`src/rtl/serial_pkg.sv`:
```
// ============================================================================
// Module  : serial_pkg
// Purpose : Shared encodings and defaults for the serial link (tx and rx).
// Rev     : 1.0
// ============================================================================
`default_nettype none

package serial_pkg;

  typedef enum logic [2:0] {
    ST_IDLE   = 3'd0,
    ST_START  = 3'd1,
    ST_DATA   = 3'd2,
    ST_PARITY = 3'd3,
    ST_STOP   = 3'd4
  } state_e;

  localparam logic LINE_IDLE = 1'b1;
  localparam logic START_BIT = 1'b0;

  localparam int DEFAULT_CLKS_PER_BIT = 4;
  localparam int DEFAULT_DATA_W       = 8;

endpackage

`default_nettype wire

```
`src/rtl/bit_timer.sv`:
```
// ============================================================================
// Module  : bit_timer
// Purpose : Bit-period counter; Tick marks the last cycle of each period.
// Rev     : 1.0
// ============================================================================
`default_nettype none

module bit_timer
  import serial_pkg::*;
#(
  parameter int CLKS_PER_BIT = DEFAULT_CLKS_PER_BIT
) (
  input  logic Clk,
  input  logic Rst,
  input  logic Clear,
  output logic Tick
);

  localparam int               CNT_W = $clog2(CLKS_PER_BIT);
  localparam logic [CNT_W-1:0] LAST  = CNT_W'(CLKS_PER_BIT - 1);

  logic [CNT_W-1:0] cnt_q;
  logic [CNT_W-1:0] cnt_d;

  always_comb begin
    cnt_d = cnt_q + CNT_W'(1);
    if (Clear || (cnt_q == LAST)) begin
      cnt_d = '0;
    end
  end

  always_ff @(posedge Clk) begin
    if (Rst) begin
      cnt_q <= '0;
    end else begin
      cnt_q <= cnt_d;
    end
  end

  assign Tick = (cnt_q == LAST) && !Clear;

endmodule

`default_nettype wire

```
`src/rtl/serial_transmitter.sv`:
```
// ============================================================================
// Module  : serial_transmitter
// Purpose : LSB-first framed serial transmitter (start, data, [parity], stop).
//           Optional even parity bit enabled by SERIAL_TX_PARITY_EN.
// Rev     : 1.0
// ============================================================================
`default_nettype none

module serial_transmitter
  import serial_pkg::*;
#(
  parameter int CLKS_PER_BIT = DEFAULT_CLKS_PER_BIT,
  parameter int DATA_W       = DEFAULT_DATA_W
) (
  input  logic              Clk,
  input  logic              Rst,
  input  logic              Start,
  input  logic [DATA_W-1:0] Data,
  output logic              Tx,
  output logic              Busy,
  output logic              Done
);

  localparam int              BI_W     = $clog2(DATA_W + 1);
  localparam logic [BI_W-1:0] LAST_BIT = BI_W'(DATA_W - 1);

  state_e            state_q,   state_d;
  logic [DATA_W-1:0] shift_q,   shift_d;
  logic [BI_W-1:0]   bit_idx_q, bit_idx_d;
  logic              tx_q,      tx_d;
  logic              busy_q,    busy_d;
  logic              done_q,    done_d;
`ifdef SERIAL_TX_PARITY_EN
  logic              parity_q,  parity_d;
`endif

  logic tick;

  bit_timer #(
    .CLKS_PER_BIT (CLKS_PER_BIT)
  ) u_bit_timer (
    .Clk   (Clk),
    .Rst   (Rst),
    .Clear (state_q == ST_IDLE),
    .Tick  (tick)
  );

  // Outputs are registered, so tx_d holds the level of the state being entered.
  always_comb begin
    state_d   = state_q;
    shift_d   = shift_q;
    bit_idx_d = bit_idx_q;
    tx_d      = tx_q;
    busy_d    = busy_q;
    done_d    = 1'b0;
`ifdef SERIAL_TX_PARITY_EN
    parity_d  = parity_q;
`endif
    unique case (state_q)
      ST_IDLE: begin
        tx_d   = LINE_IDLE;
        busy_d = 1'b0;
        if (Start) begin
          state_d   = ST_START;
          shift_d   = Data;
          bit_idx_d = '0;
          tx_d      = START_BIT;
          busy_d    = 1'b1;
`ifdef SERIAL_TX_PARITY_EN
          parity_d  = ^Data;
`endif
        end
      end
      ST_START: begin
        if (tick) begin
          state_d = ST_DATA;
          tx_d    = shift_q[0];
        end
      end
      ST_DATA: begin
        if (tick) begin
          shift_d   = shift_q >> 1;
          bit_idx_d = bit_idx_q + BI_W'(1);
          tx_d      = shift_d[0];
          if (bit_idx_q == LAST_BIT) begin
`ifdef SERIAL_TX_PARITY_EN
            state_d = ST_PARITY;
            tx_d    = parity_q;
`else
            state_d = ST_STOP;
            tx_d    = LINE_IDLE;
`endif
          end
        end
      end
`ifdef SERIAL_TX_PARITY_EN
      ST_PARITY: begin
        if (tick) begin
          state_d = ST_STOP;
          tx_d    = LINE_IDLE;
        end
      end
`endif
      ST_STOP: begin
        if (tick) begin
          state_d = ST_IDLE;
          tx_d    = LINE_IDLE;
          busy_d  = 1'b0;
          done_d  = 1'b1;
        end
      end
      default: begin
        state_d = ST_IDLE;
        tx_d    = LINE_IDLE;
        busy_d  = 1'b0;
      end
    endcase
  end

  always_ff @(posedge Clk) begin
    if (Rst) begin
      state_q   <= ST_IDLE;
      shift_q   <= '0;
      bit_idx_q <= '0;
      tx_q      <= LINE_IDLE;
      busy_q    <= 1'b0;
      done_q    <= 1'b0;
`ifdef SERIAL_TX_PARITY_EN
      parity_q  <= 1'b0;
`endif
    end else begin
      state_q   <= state_d;
      shift_q   <= shift_d;
      bit_idx_q <= bit_idx_d;
      tx_q      <= tx_d;
      busy_q    <= busy_d;
      done_q    <= done_d;
`ifdef SERIAL_TX_PARITY_EN
      parity_q  <= parity_d;
`endif
    end
  end

  assign Tx   = tx_q;
  assign Busy = busy_q;
  assign Done = done_q;

endmodule

`default_nettype wire
```
`config.mk`:
```
export PLATFORM = asap7
export DESIGN_NAME = serial_transmitter
export DESIGN_NICKNAME = d
export VERILOG_FILES = /design/src/rtl/serial_pkg.sv /design/src/rtl/bit_timer.sv /design/src/rtl/serial_transmitter.sv
export SDC_FILE = /design/constraint.sdc
export NUM_CORES = 1
export LEC_CHECK = 0
export ABC_AREA = 0
export BUFFER_PORTS_ARGS = -buffer_cell BUFx3_ASAP7_75t_R
export CORE_UTILIZATION = 32
export CORNER = BC
export DETAILED_ROUTE_END_ITERATION = 7
export REMOVE_ABC_BUFFERS = 1
export SYNTH_ARGS = -nofsm -noshare
export SYNTH_HDL_FRONTEND = slang
export SYNTH_SLANG_ARGS = --single-unit
```
`constraint.sdc`:
```
# times in ps, capacitances in fF
create_clock -name Clk -period 600 [get_ports Clk]
set_clock_uncertainty 15 [all_clocks]
set_input_delay 30 -clock Clk [delete_from_list [all_inputs] [get_ports Clk]]
set_output_delay 30 -clock Clk [all_outputs]
set_load 5 [all_outputs]
```
==> impl_metrics.tcl, run 1 <==
set metrics [dict create \
    status "finished, final reports clean" \
    synth_compound_area_share_pct 22.8 \
    n_fill_cell 237 \
    grt_pass1_vias 1042 \
    fmax_mhz 4580 \
    p_leak_nw 10.5 \
    tns_ps 0 \
    finalInstanceArea_um2 17.9 \
    overflow 0 \
    drt-initial-drc-count 22 \
    core_um2 47.0 \
    crit_path_max_fanout 18 \
    clk_pin_slew_ps 25 \
    fin_total_pwr_mw 0.0953 \
    critPathKind "flop to flop" \
    finalSetupViolations 0 \
    dieHeight_um 9.02 \
    min_period_over_period_pct 36.4 \
    async_flop_share_pct 0 \
    finalHoldViolCount 0 \
    cp.arrival_ps 232 \
    wl_um 261 \
    place_congestion 0.485 \
    worst_slack_ps 382 \
    pin_count 14 \
    worstPathRequired_ps 614 \
    p_per_area_mw_per_mm2 5320 \
    clockBufferDepth 2 \
    root_buffer "BUFx2" \
    post_cts_resized 0 \
    syn_area_um2 15.8 \
    synth.distinct_cells 26 \
    row_count 25 \
    wl_per_cell_um 1.41 \
    drc 0 \
    synth_top_area_share_pct 37.0 \
    syn_inst 124 \
    synth_top_flop_cell "DFFHQNx1" \
    drtPass1Iterations 2 \
    hp-class "primary input to flop" \
    dieArea_um2 81.3 \
    initial_utilization_pct 33.5 \
    cap_violations 0 \
    endpoint_kind "flop" \
    dp_hpwl_um 197 \
    clock_latency_ps 34 \
    post_synth_xor_area_fraction_pct 2.04 \
    synth_fa_ha_area_share_pct 0 \
    synthSimpleGateAreaFrac_pct 29.4 \
    synth_comb_area_leader "simple AND/OR/NAND/NOR gates" \
    drv_slew 0 \
    vias 1066 \
    synth_area_leaders "DFFHQNx1, AO21x1, OA211x2, NAND2x1, NOR2x1" \
    placed_cell_area_um2 17.6 \
    worst_setup_path_start_kind "flop" \
    die_w_um 9.02 \
    area_growth_pct 13.7 \
    fin_crit_ps 218 \
    drive_gt1_share_pct 35.6 \
    vdd_drop_max_v 0.000990 \
    grt_pass1_wl_um 445 \
    grt_max_degree 19 \
    cts_tree "built" \
    synth_most_common_cell "DFFHQNx1" \
    fin_util_pct 38.1 \
    synth_seq_cells 20 \
    grt_usage_pct 4.37 \
    yosysSeqAreaShare_pct 37.0 \
    yosysTopAreaCell "DFFHQNx1" \
    dp_slack_ps 381 \
    numCtsBuffers 3 \
    synth_common_cells "DFFHQNx1, AO21x1, INVx1, NAND2x1, NOR2x1" \
    tightest_slew_ps 101 \
    antenna_cells 0 \
    synth_warnings 1 \
    final_antenna_net_count 0 \
    port_buffers 13 \
    relSlewSlack_pct 68.6 \
    viasPerCell 5.76 \
    cts-htree-levels 1 \
    clock-sinks 20 \
    fin_nets 148 \
    rsz0062_at_grt "false" \
    syn_area_per_cell_um2 0.127 \
]
-- kinds of logic after synthesis --
group                     after synthesis
buffers and inverters                  19
and+or+nand+nor                        48
AOI/OAI and AO/OA                      35
xor gates and xnor gates                2
DFF                                    20
-- state kept, by name, indices dropped and copies added, names as in the netlist --
signal             flops
Busy                   1
u_bit_timer.cnt_q      2
Tx                     1
Done                   1
bit_idx_q              4
state_q                3
shift_q                8
-- worst max-delay path, stage by stage, from the launching register on --
cell	delay (ps)
DFFHQNx1	67
AND4x2	41
AOI21x1	34
OR5x1	41
NAND2x1	9
-- final cells by class --
type	instances	area [um2]	area share, %
Multi-Input combinational cell	85	8.56	47.8
Sequential cell	20	5.83	32.5
Tap cell	50	1.46	8.14
Timing Repair Buffer	15	1.28	7.16
Inverter	12	0.569	3.17
Clock buffer	3	0.219	1.22
-- metrics by stage --
stage	instances	hold WS, ps
floorplan	117	9.73
global placement	180	28.7
detailed placement	180	29.3
CTS	185	1.75
global route	185	1.72
finish	185	1.48
-- repair_timing --
action                                  in CTS  in global routing
endpoints found under the setup margin       0                  0
endpoints found under the hold margin        4                  0
setup buffers                                0                  0
hold buffers                                 2                  0
-- where the power goes --
| part | switching [mW] | total, mW | leakage (nW) | internal, mW |
|---|---|---|---|---|
| clock network | 0.0151 | 0.0220 | 0.130 | 0.00687 |
| logic | 0.00771 | 0.0173 | 7.18 | 0.00954 |
| registers | 0.00278 | 0.0560 | 3.23 | 0.0532 |
| total | 0.0256 | 0.0953 | 10.5 | 0.0696 |
-- layer usage --
layer	routed length [um]	GRT usage [%]	up-vias
M5	2	0.818	0
M3	128	8.99	53
M6	0	0	0
M1	-	-	446
M2	107	9.39	564
M4	23	1.93	3
M7	0	0	-
-- worst paths after layout --
kind	cells after the start	slack (ps)	end	from
setup / recovery	4	382	bit_idx_q[1]$_SDFFE_PP0P_	state_q[1]$_SDFFE_PP0P_
hold / removal	3	1	bit_idx_q[3]$_SDFFE_PP0P_	Rst
setup reg to reg	4	382	bit_idx_q[1]$_SDFFE_PP0P_	state_q[1]$_SDFFE_PP0P_
hold reg to reg	2	31	shift_q[7]$_SDFFE_PP0P_	shift_q[7]$_SDFFE_PP0P_
-- layout by cell type, fill, tap and decap left out, drive strengths merged, types with 6 or more instances in the layout --
cell type	synthesis	final
AND2	6	6
NOR2	12	12
AND3	7	7
DFFHQN	20	20
BUF	7	18
OA211	10	10
AO21	15	15
INV	12	12
NAND2	12	12
(Power assumes the default switching activity.)
==> inputs of run 2 (changes only) <==
- clock period: 600 -> 220 ps (I/O delays scaled with it)
==> run 2 against run 1 <==
Effect of this change:
- combinational power increased to 3.1 times the previous value
- final cell count up 9.7%
- worst hold slack better by 2.1 ps
- flip-flop and latch count did not move
- clock power grew to 3.4 times the previous value
- total power rose to 2.9 times the previous value
- global-route usage is 0.18 points higher
- worst setup slack got worse by 360 ps
- critical path type unchanged
==> impl_metrics.tcl, run 2 (synthesis gave the netlist of run 1 again) <==
set metrics [dict create \
    drc 0 \
    min_period_over_period_pct 89.5 \
    hp-class "primary input to flop" \
    wl_um 262 \
    hold_buffers 15 \
    numCtsBuffers 3 \
    die_w_um 9.02 \
    fin_util_pct 41.1 \
    port_buffers 13 \
    clock-sinks 20 \
    tightest_slew_ps 68.1 \
    finalSetupViolations 0 \
    vias 1084 \
    root_buffer "BUFx2" \
    crit_path_max_fanout 15 \
    row_count 25 \
    final_antenna_net_count 0 \
    grt_pass1_wl_um 458 \
    dieHeight_um 9.02 \
    vdd_drop_max_v 0.00293 \
    viasPerCell 5.34 \
    worst_setup_path_start_kind "flop" \
    overflow 0 \
    p_per_area_mw_per_mm2 14500 \
    fin_total_pwr_mw 0.280 \
    finalHoldViolCount 0 \
    cts-htree-levels 1 \
    fmax_mhz 5080 \
    dieArea_um2 81.3 \
    pwr-share-clk_pct 26.4 \
    fin_crit_ps 197 \
    worstPathRequired_ps 233 \
    largest_register "shift_q" \
    largest_reg_flops 8 \
    placed_cell_area_um2 17.9 \
    core_um2 47.0 \
    cts_tree "built" \
    wl_per_cell_um 1.29 \
    finalInstanceArea_um2 19.3 \
    p_int_mw 0.205 \
    placedCellCount 184 \
    stdcell_count 203 \
    switching_power_mw 0.0743 \
    tns_ps 0 \
    clk_pin_slew_ps 26 \
    grt_usage_pct 4.54 \
    area_growth_pct 22.7 \
    dp_hpwl_um 194 \
    clockBufferDepth 2 \
    grt_max_degree 18 \
    whs_path_depth 4 \
    pwr-share-comb_pct 19.4 \
    clock_latency_ps 35 \
    cp.arrival_ps 210 \
    rsz0062_at_grt "false" \
    drtPass1Iterations 2 \
    fin_nets 165 \
    seqPwrFrac_pct 54.2 \
    critPathKind "flop to flop" \
    status "finished, final reports clean" \
    reg_top3 "shift_q (8), bit_idx_q (4), state_q (3)" \
    drv_slew 0 \
    drt-initial-drc-count 12 \
    cap_violations 0 \
    cts_setup_buffers 0 \
    reg2regPathDepth 6 \
    mostFrequentLayoutCell "DFFHQNx1" \
    initial_utilization_pct 33.5 \
    p_leak_nw 11.7 \
    mostFrequentLayoutCells "DFFHQNx1, BUFx2, BUFx3, AO21x1" \
    post_cts_resized 0 \
    switching_share_pct 26.6 \
    relSlewSlack_pct 78.7 \
    grt_pass1_vias 1094 \
    place_congestion 0.480 \
    pin_count 14 \
    drive_gt1_share_pct 43.1 \
    n_fill_cell 251 \
    endpoint_kind "flop" \
    antenna_cells 0 \
]
[run 2: changes by cell type in the layout (fill, tap and decap cells not counted), sizes merged]
cell / delta
BUF: +18
[run 2: final timing paths]
check / start / to / slack (ps)
setup reg to reg: state_q[2]$_SDFFE_PP0P_ / shift_q[7]$_SDFFE_PP0P_ / 23
setup / recovery: state_q[2]$_SDFFE_PP0P_ / shift_q[7]$_SDFFE_PP0P_ / 23
hold reg to reg: bit_idx_q[3]$_SDFFE_PP0P_ / bit_idx_q[3]$_SDFFE_PP0P_ / 32
hold / removal: Data[5] / shift_q[5]$_SDFFE_PP0P_ / 4
[run 2: metrics by stage]
step	worst slack, ps	hold slack [ps]
final	23.2	3.57
after global routing	18.6	1.96
after CTS	25.3	3.28
after detailed placement	26.1	9.96
after global placement	28.5	9.92
after floorplan	10.9	-9.27
[run 2: per-layer routing]
| layer | track usage, % | routed length, um | vias to the layer above |
|---|---|---|---|
| M7 | 0 | 0 | - |
| M1 | - | - | 481 |
| M2 | 10.3 | 115 | 555 |
| M6 | 0 | 0 | 0 |
| M3 | 8.47 | 118 | 43 |
| M5 | 0.927 | 3 | 0 |
| M4 | 2.50 | 25 | 5 |
[run 2: critical path, stage by stage (launching register included)]
cell and delay, ps:
DFFHQNx1 56, AND2x4 26, AND2x4 16, AOI21x1 14
BUFx3 26, AO32x1 20, BUFx2 13
[run 2: power by group through the flow]
stage	logic, mW	clock network (mW)	registers, mW
floorplan	0.0350	0	0.157
global placement	0.0483	0	0.157
detailed placement	0.0486	0	0.157
CTS	0.0545	0.0744	0.152
global route	0.0569	0.0785	0.152
finish	0.0542	0.0740	0.152
[run 2: layout make-up]
type,instances,area (um2),share of cell area [%]
repair buffers,32,2.58,13.3
well taps,50,1.46,7.54
clock buffers,4,0.335,1.73
flip-flops and latches,20,5.83,30.2
multi-input cells,85,8.56,44.3
inverters,12,0.569,2.94
==> inputs of run 3 (changes only) <==
- ABC_AREA: 0 -> 1
==> run 3 against run 2 <==
Effect of this change:
- non-clock buffer count grew 17
- core utilization grew 2.5 points
- final cell count grew 13%
- first-iteration DRC count grew 75%
- sequential power grew 6%
- largest cell class unchanged
- largest power group unchanged
==> impl_metrics.tcl, run 3 <==
set metrics [dict create \
    status "finished, final reports clean" \
    min_from "Data[5]" \
    wl_per_cell_um 1.28 \
    cts-htree-levels 1 \
    drtPass1Iterations 2 \
    cp-startpoint "state_q[0]$_SDFFE_PP0P_" \
    vdd_drop_max_v 0.00342 \
    fin_nets 189 \
    synth_common_cells "DFFHQNx1, NOR2x1, INVx1, NAND2x1, AOI21x1" \
    drt-initial-drc-count 21 \
    worst_slack_ps 8.24 \
    root_buffer "BUFx2" \
    clock_latency_ps 35 \
    crit_path_max_fanout 15 \
    synth.distinct_cells 24 \
    place_congestion 0.520 \
    grt_pass1_wl_um 526 \
    yosysTopAreaCell "DFFHQNx1" \
    wl_um 292 \
    path_cells "NAND2x2, NOR2x2, NAND2x2, NAND2x2, INVx5, AOI211x1, BUFx2, NOR2x1, BUFx2" \
    finalHoldViolCount 0 \
    cp.arrival_ps 224 \
    clockBufferDepth 2 \
    path_common_cell "NAND2x2" \
    final_antenna_net_count 0 \
    mostFrequentLayoutCells "BUFx2, DFFHQNx1, NOR2x1, BUFx3, INVx1" \
    async_flop_share_pct 0 \
    drive_gt1_share_pct 42.9 \
    hp-class "primary input to flop" \
    port_buffers 13 \
    cts_tree "built" \
    dp_slack_ps 21.2 \
    tightest_slew_ps 47.0 \
    largest_reg_flops 8 \
    finalSetupViolations 0 \
    initial_utilization_pct 33.9 \
    endpoint_kind "flop" \
    cap_violations 0 \
    core_um2 51.2 \
    r2r-start "state_q[0]$_SDFFE_PP0P_" \
    n_fill_cell 252 \
    syn_area_um2 17.4 \
    drv_slew 0 \
    wl_m4_um 20 \
    tns_ps 0 \
    reg_top3 "shift_q (8), bit_idx_q (4), state_q (3)" \
    grt_usage_pct 4.50 \
    synth_warnings 1 \
    hold_slack_ps 0.306 \
    synth_area_leaders "DFFHQNx1, NOR2x1, AOI211x1, AOI21x1, NAND2x1" \
    synth_seq_cells 20 \
    routed.top_layer "M5" \
    crit_buf_inv 3 \
    dieArea_um2 87.7 \
    row_count 26 \
    relSlewSlack_pct 85.3 \
    synth_top_flop_cell "DFFHQNx1" \
    dieHeight_um 9.36 \
    min_period_over_period_pct 96.3 \
    worstPathRequired_ps 232 \
    path_delay_family "simple AND/OR/NAND/NOR gates" \
    syn_area_per_cell_um2 0.133 \
    viasPerCell 5.29 \
    dp_hpwl_um 215 \
    pin_count 14 \
    worst_setup_path_start_kind "flop" \
    finalInstanceArea_um2 22.3 \
    wl_m3_um 151 \
    grt_pass1_vias 1249 \
    p_per_area_mw_per_mm2 15400 \
    fin_util_pct 43.6 \
    yosysSeqAreaShare_pct 33.6 \
    antenna_cells 0 \
    critPathKind "flop to flop" \
    die_w_um 9.36 \
    drc 0 \
    grt_max_degree 16 \
    overflow 0 \
    critPathMaxStageDelay_ps 60 \
    largest_register "shift_q" \
    crit_path_top_delay_cell "DFFHQNx2" \
    rsz0062_at_grt "false" \
    clk_pin_slew_ps 27 \
    mostFrequentLayoutCell "BUFx2" \
    placed_cell_area_um2 19.6 \
    wl_m2_um 118 \
    synth_top_area_share_pct 33.6 \
    numCtsBuffers 3 \
    vias 1212 \
    clock-sinks 20 \
    fin_crit_ps 212 \
    syn_inst 130 \
    p_leak_nw 12.7 \
    fmax_mhz 4720 \
    area_growth_pct 28.7 \
]
[run 3: layout make-up]
| class | instances | area [um2] | area share (%) |
|---|---|---|---|
| inverter | 15 | 0.744 | 3.33 |
| timing repair buffer | 49 | 3.91 | 17.5 |
| tap | 52 | 1.52 | 6.79 |
| clock buffer | 4 | 0.335 | 1.50 |
| sequential | 20 | 5.85 | 26.2 |
| multi-input combinational | 89 | 9.97 | 44.7 |
[run 3: report_power, final]
part | total, mW | switching [mW] | internal (mW)
sequential | 0.161 | 0.00990 | 0.151
clock | 0.0735 | 0.0440 | 0.0295
combinational | 0.109 | 0.0603 | 0.0487
[run 3: kinds of logic after synthesis]
family / after synthesis / share of synthesized area [%]
and+or+nand+nor: 53 / 32.9
DFF: 20 / 33.6
buffers and inverters: 21 / 9.24
AOI/OAI and AO/OA: 36 / 24.2
[run 3: path summary, 6_finish.rpt]
check	endpoint	slack [ps]	cells past startpoint
hold reg to reg	bit_idx_q[1]$_SDFFE_PP0P_	22	1
setup reg to reg	shift_q[1]$_SDFFE_PP0P_	8	9
hold / removal	shift_q[5]$_SDFFE_PP0P_	0.3	5
setup / recovery	shift_q[1]$_SDFFE_PP0P_	8	9
[run 3: timing repair]
action,in CTS,in global routing
endpoints found under the hold margin,13,0
setup buffers,0,1
setup endpoints to repair,0,4
resized for setup,0,2
hold buffers,30,0
[run 3: stage by stage]
stage,total power [mW],std cells
floorplan,0.238,124
global placement,0.257,194
detailed placement,0.258,194
CTS,0.343,228
global route,0.354,229
finish,0.344,229
[run 3: metal layers]
metal / global-route usage (%) / vias up
M7: 0 / -
M6: 0 / 0
M5: 0.392 / 0
M4: 1.97 / 5
M3: 9.65 / 38
M2: 9.60 / 650
M1: - / 519
[run 3: worst min-delay path, cell delays in order]
cell and delay (ps):
BUFx2 10, BUFx3 11, BUFx2 12, AOI211x1 12, NOR2x2 7
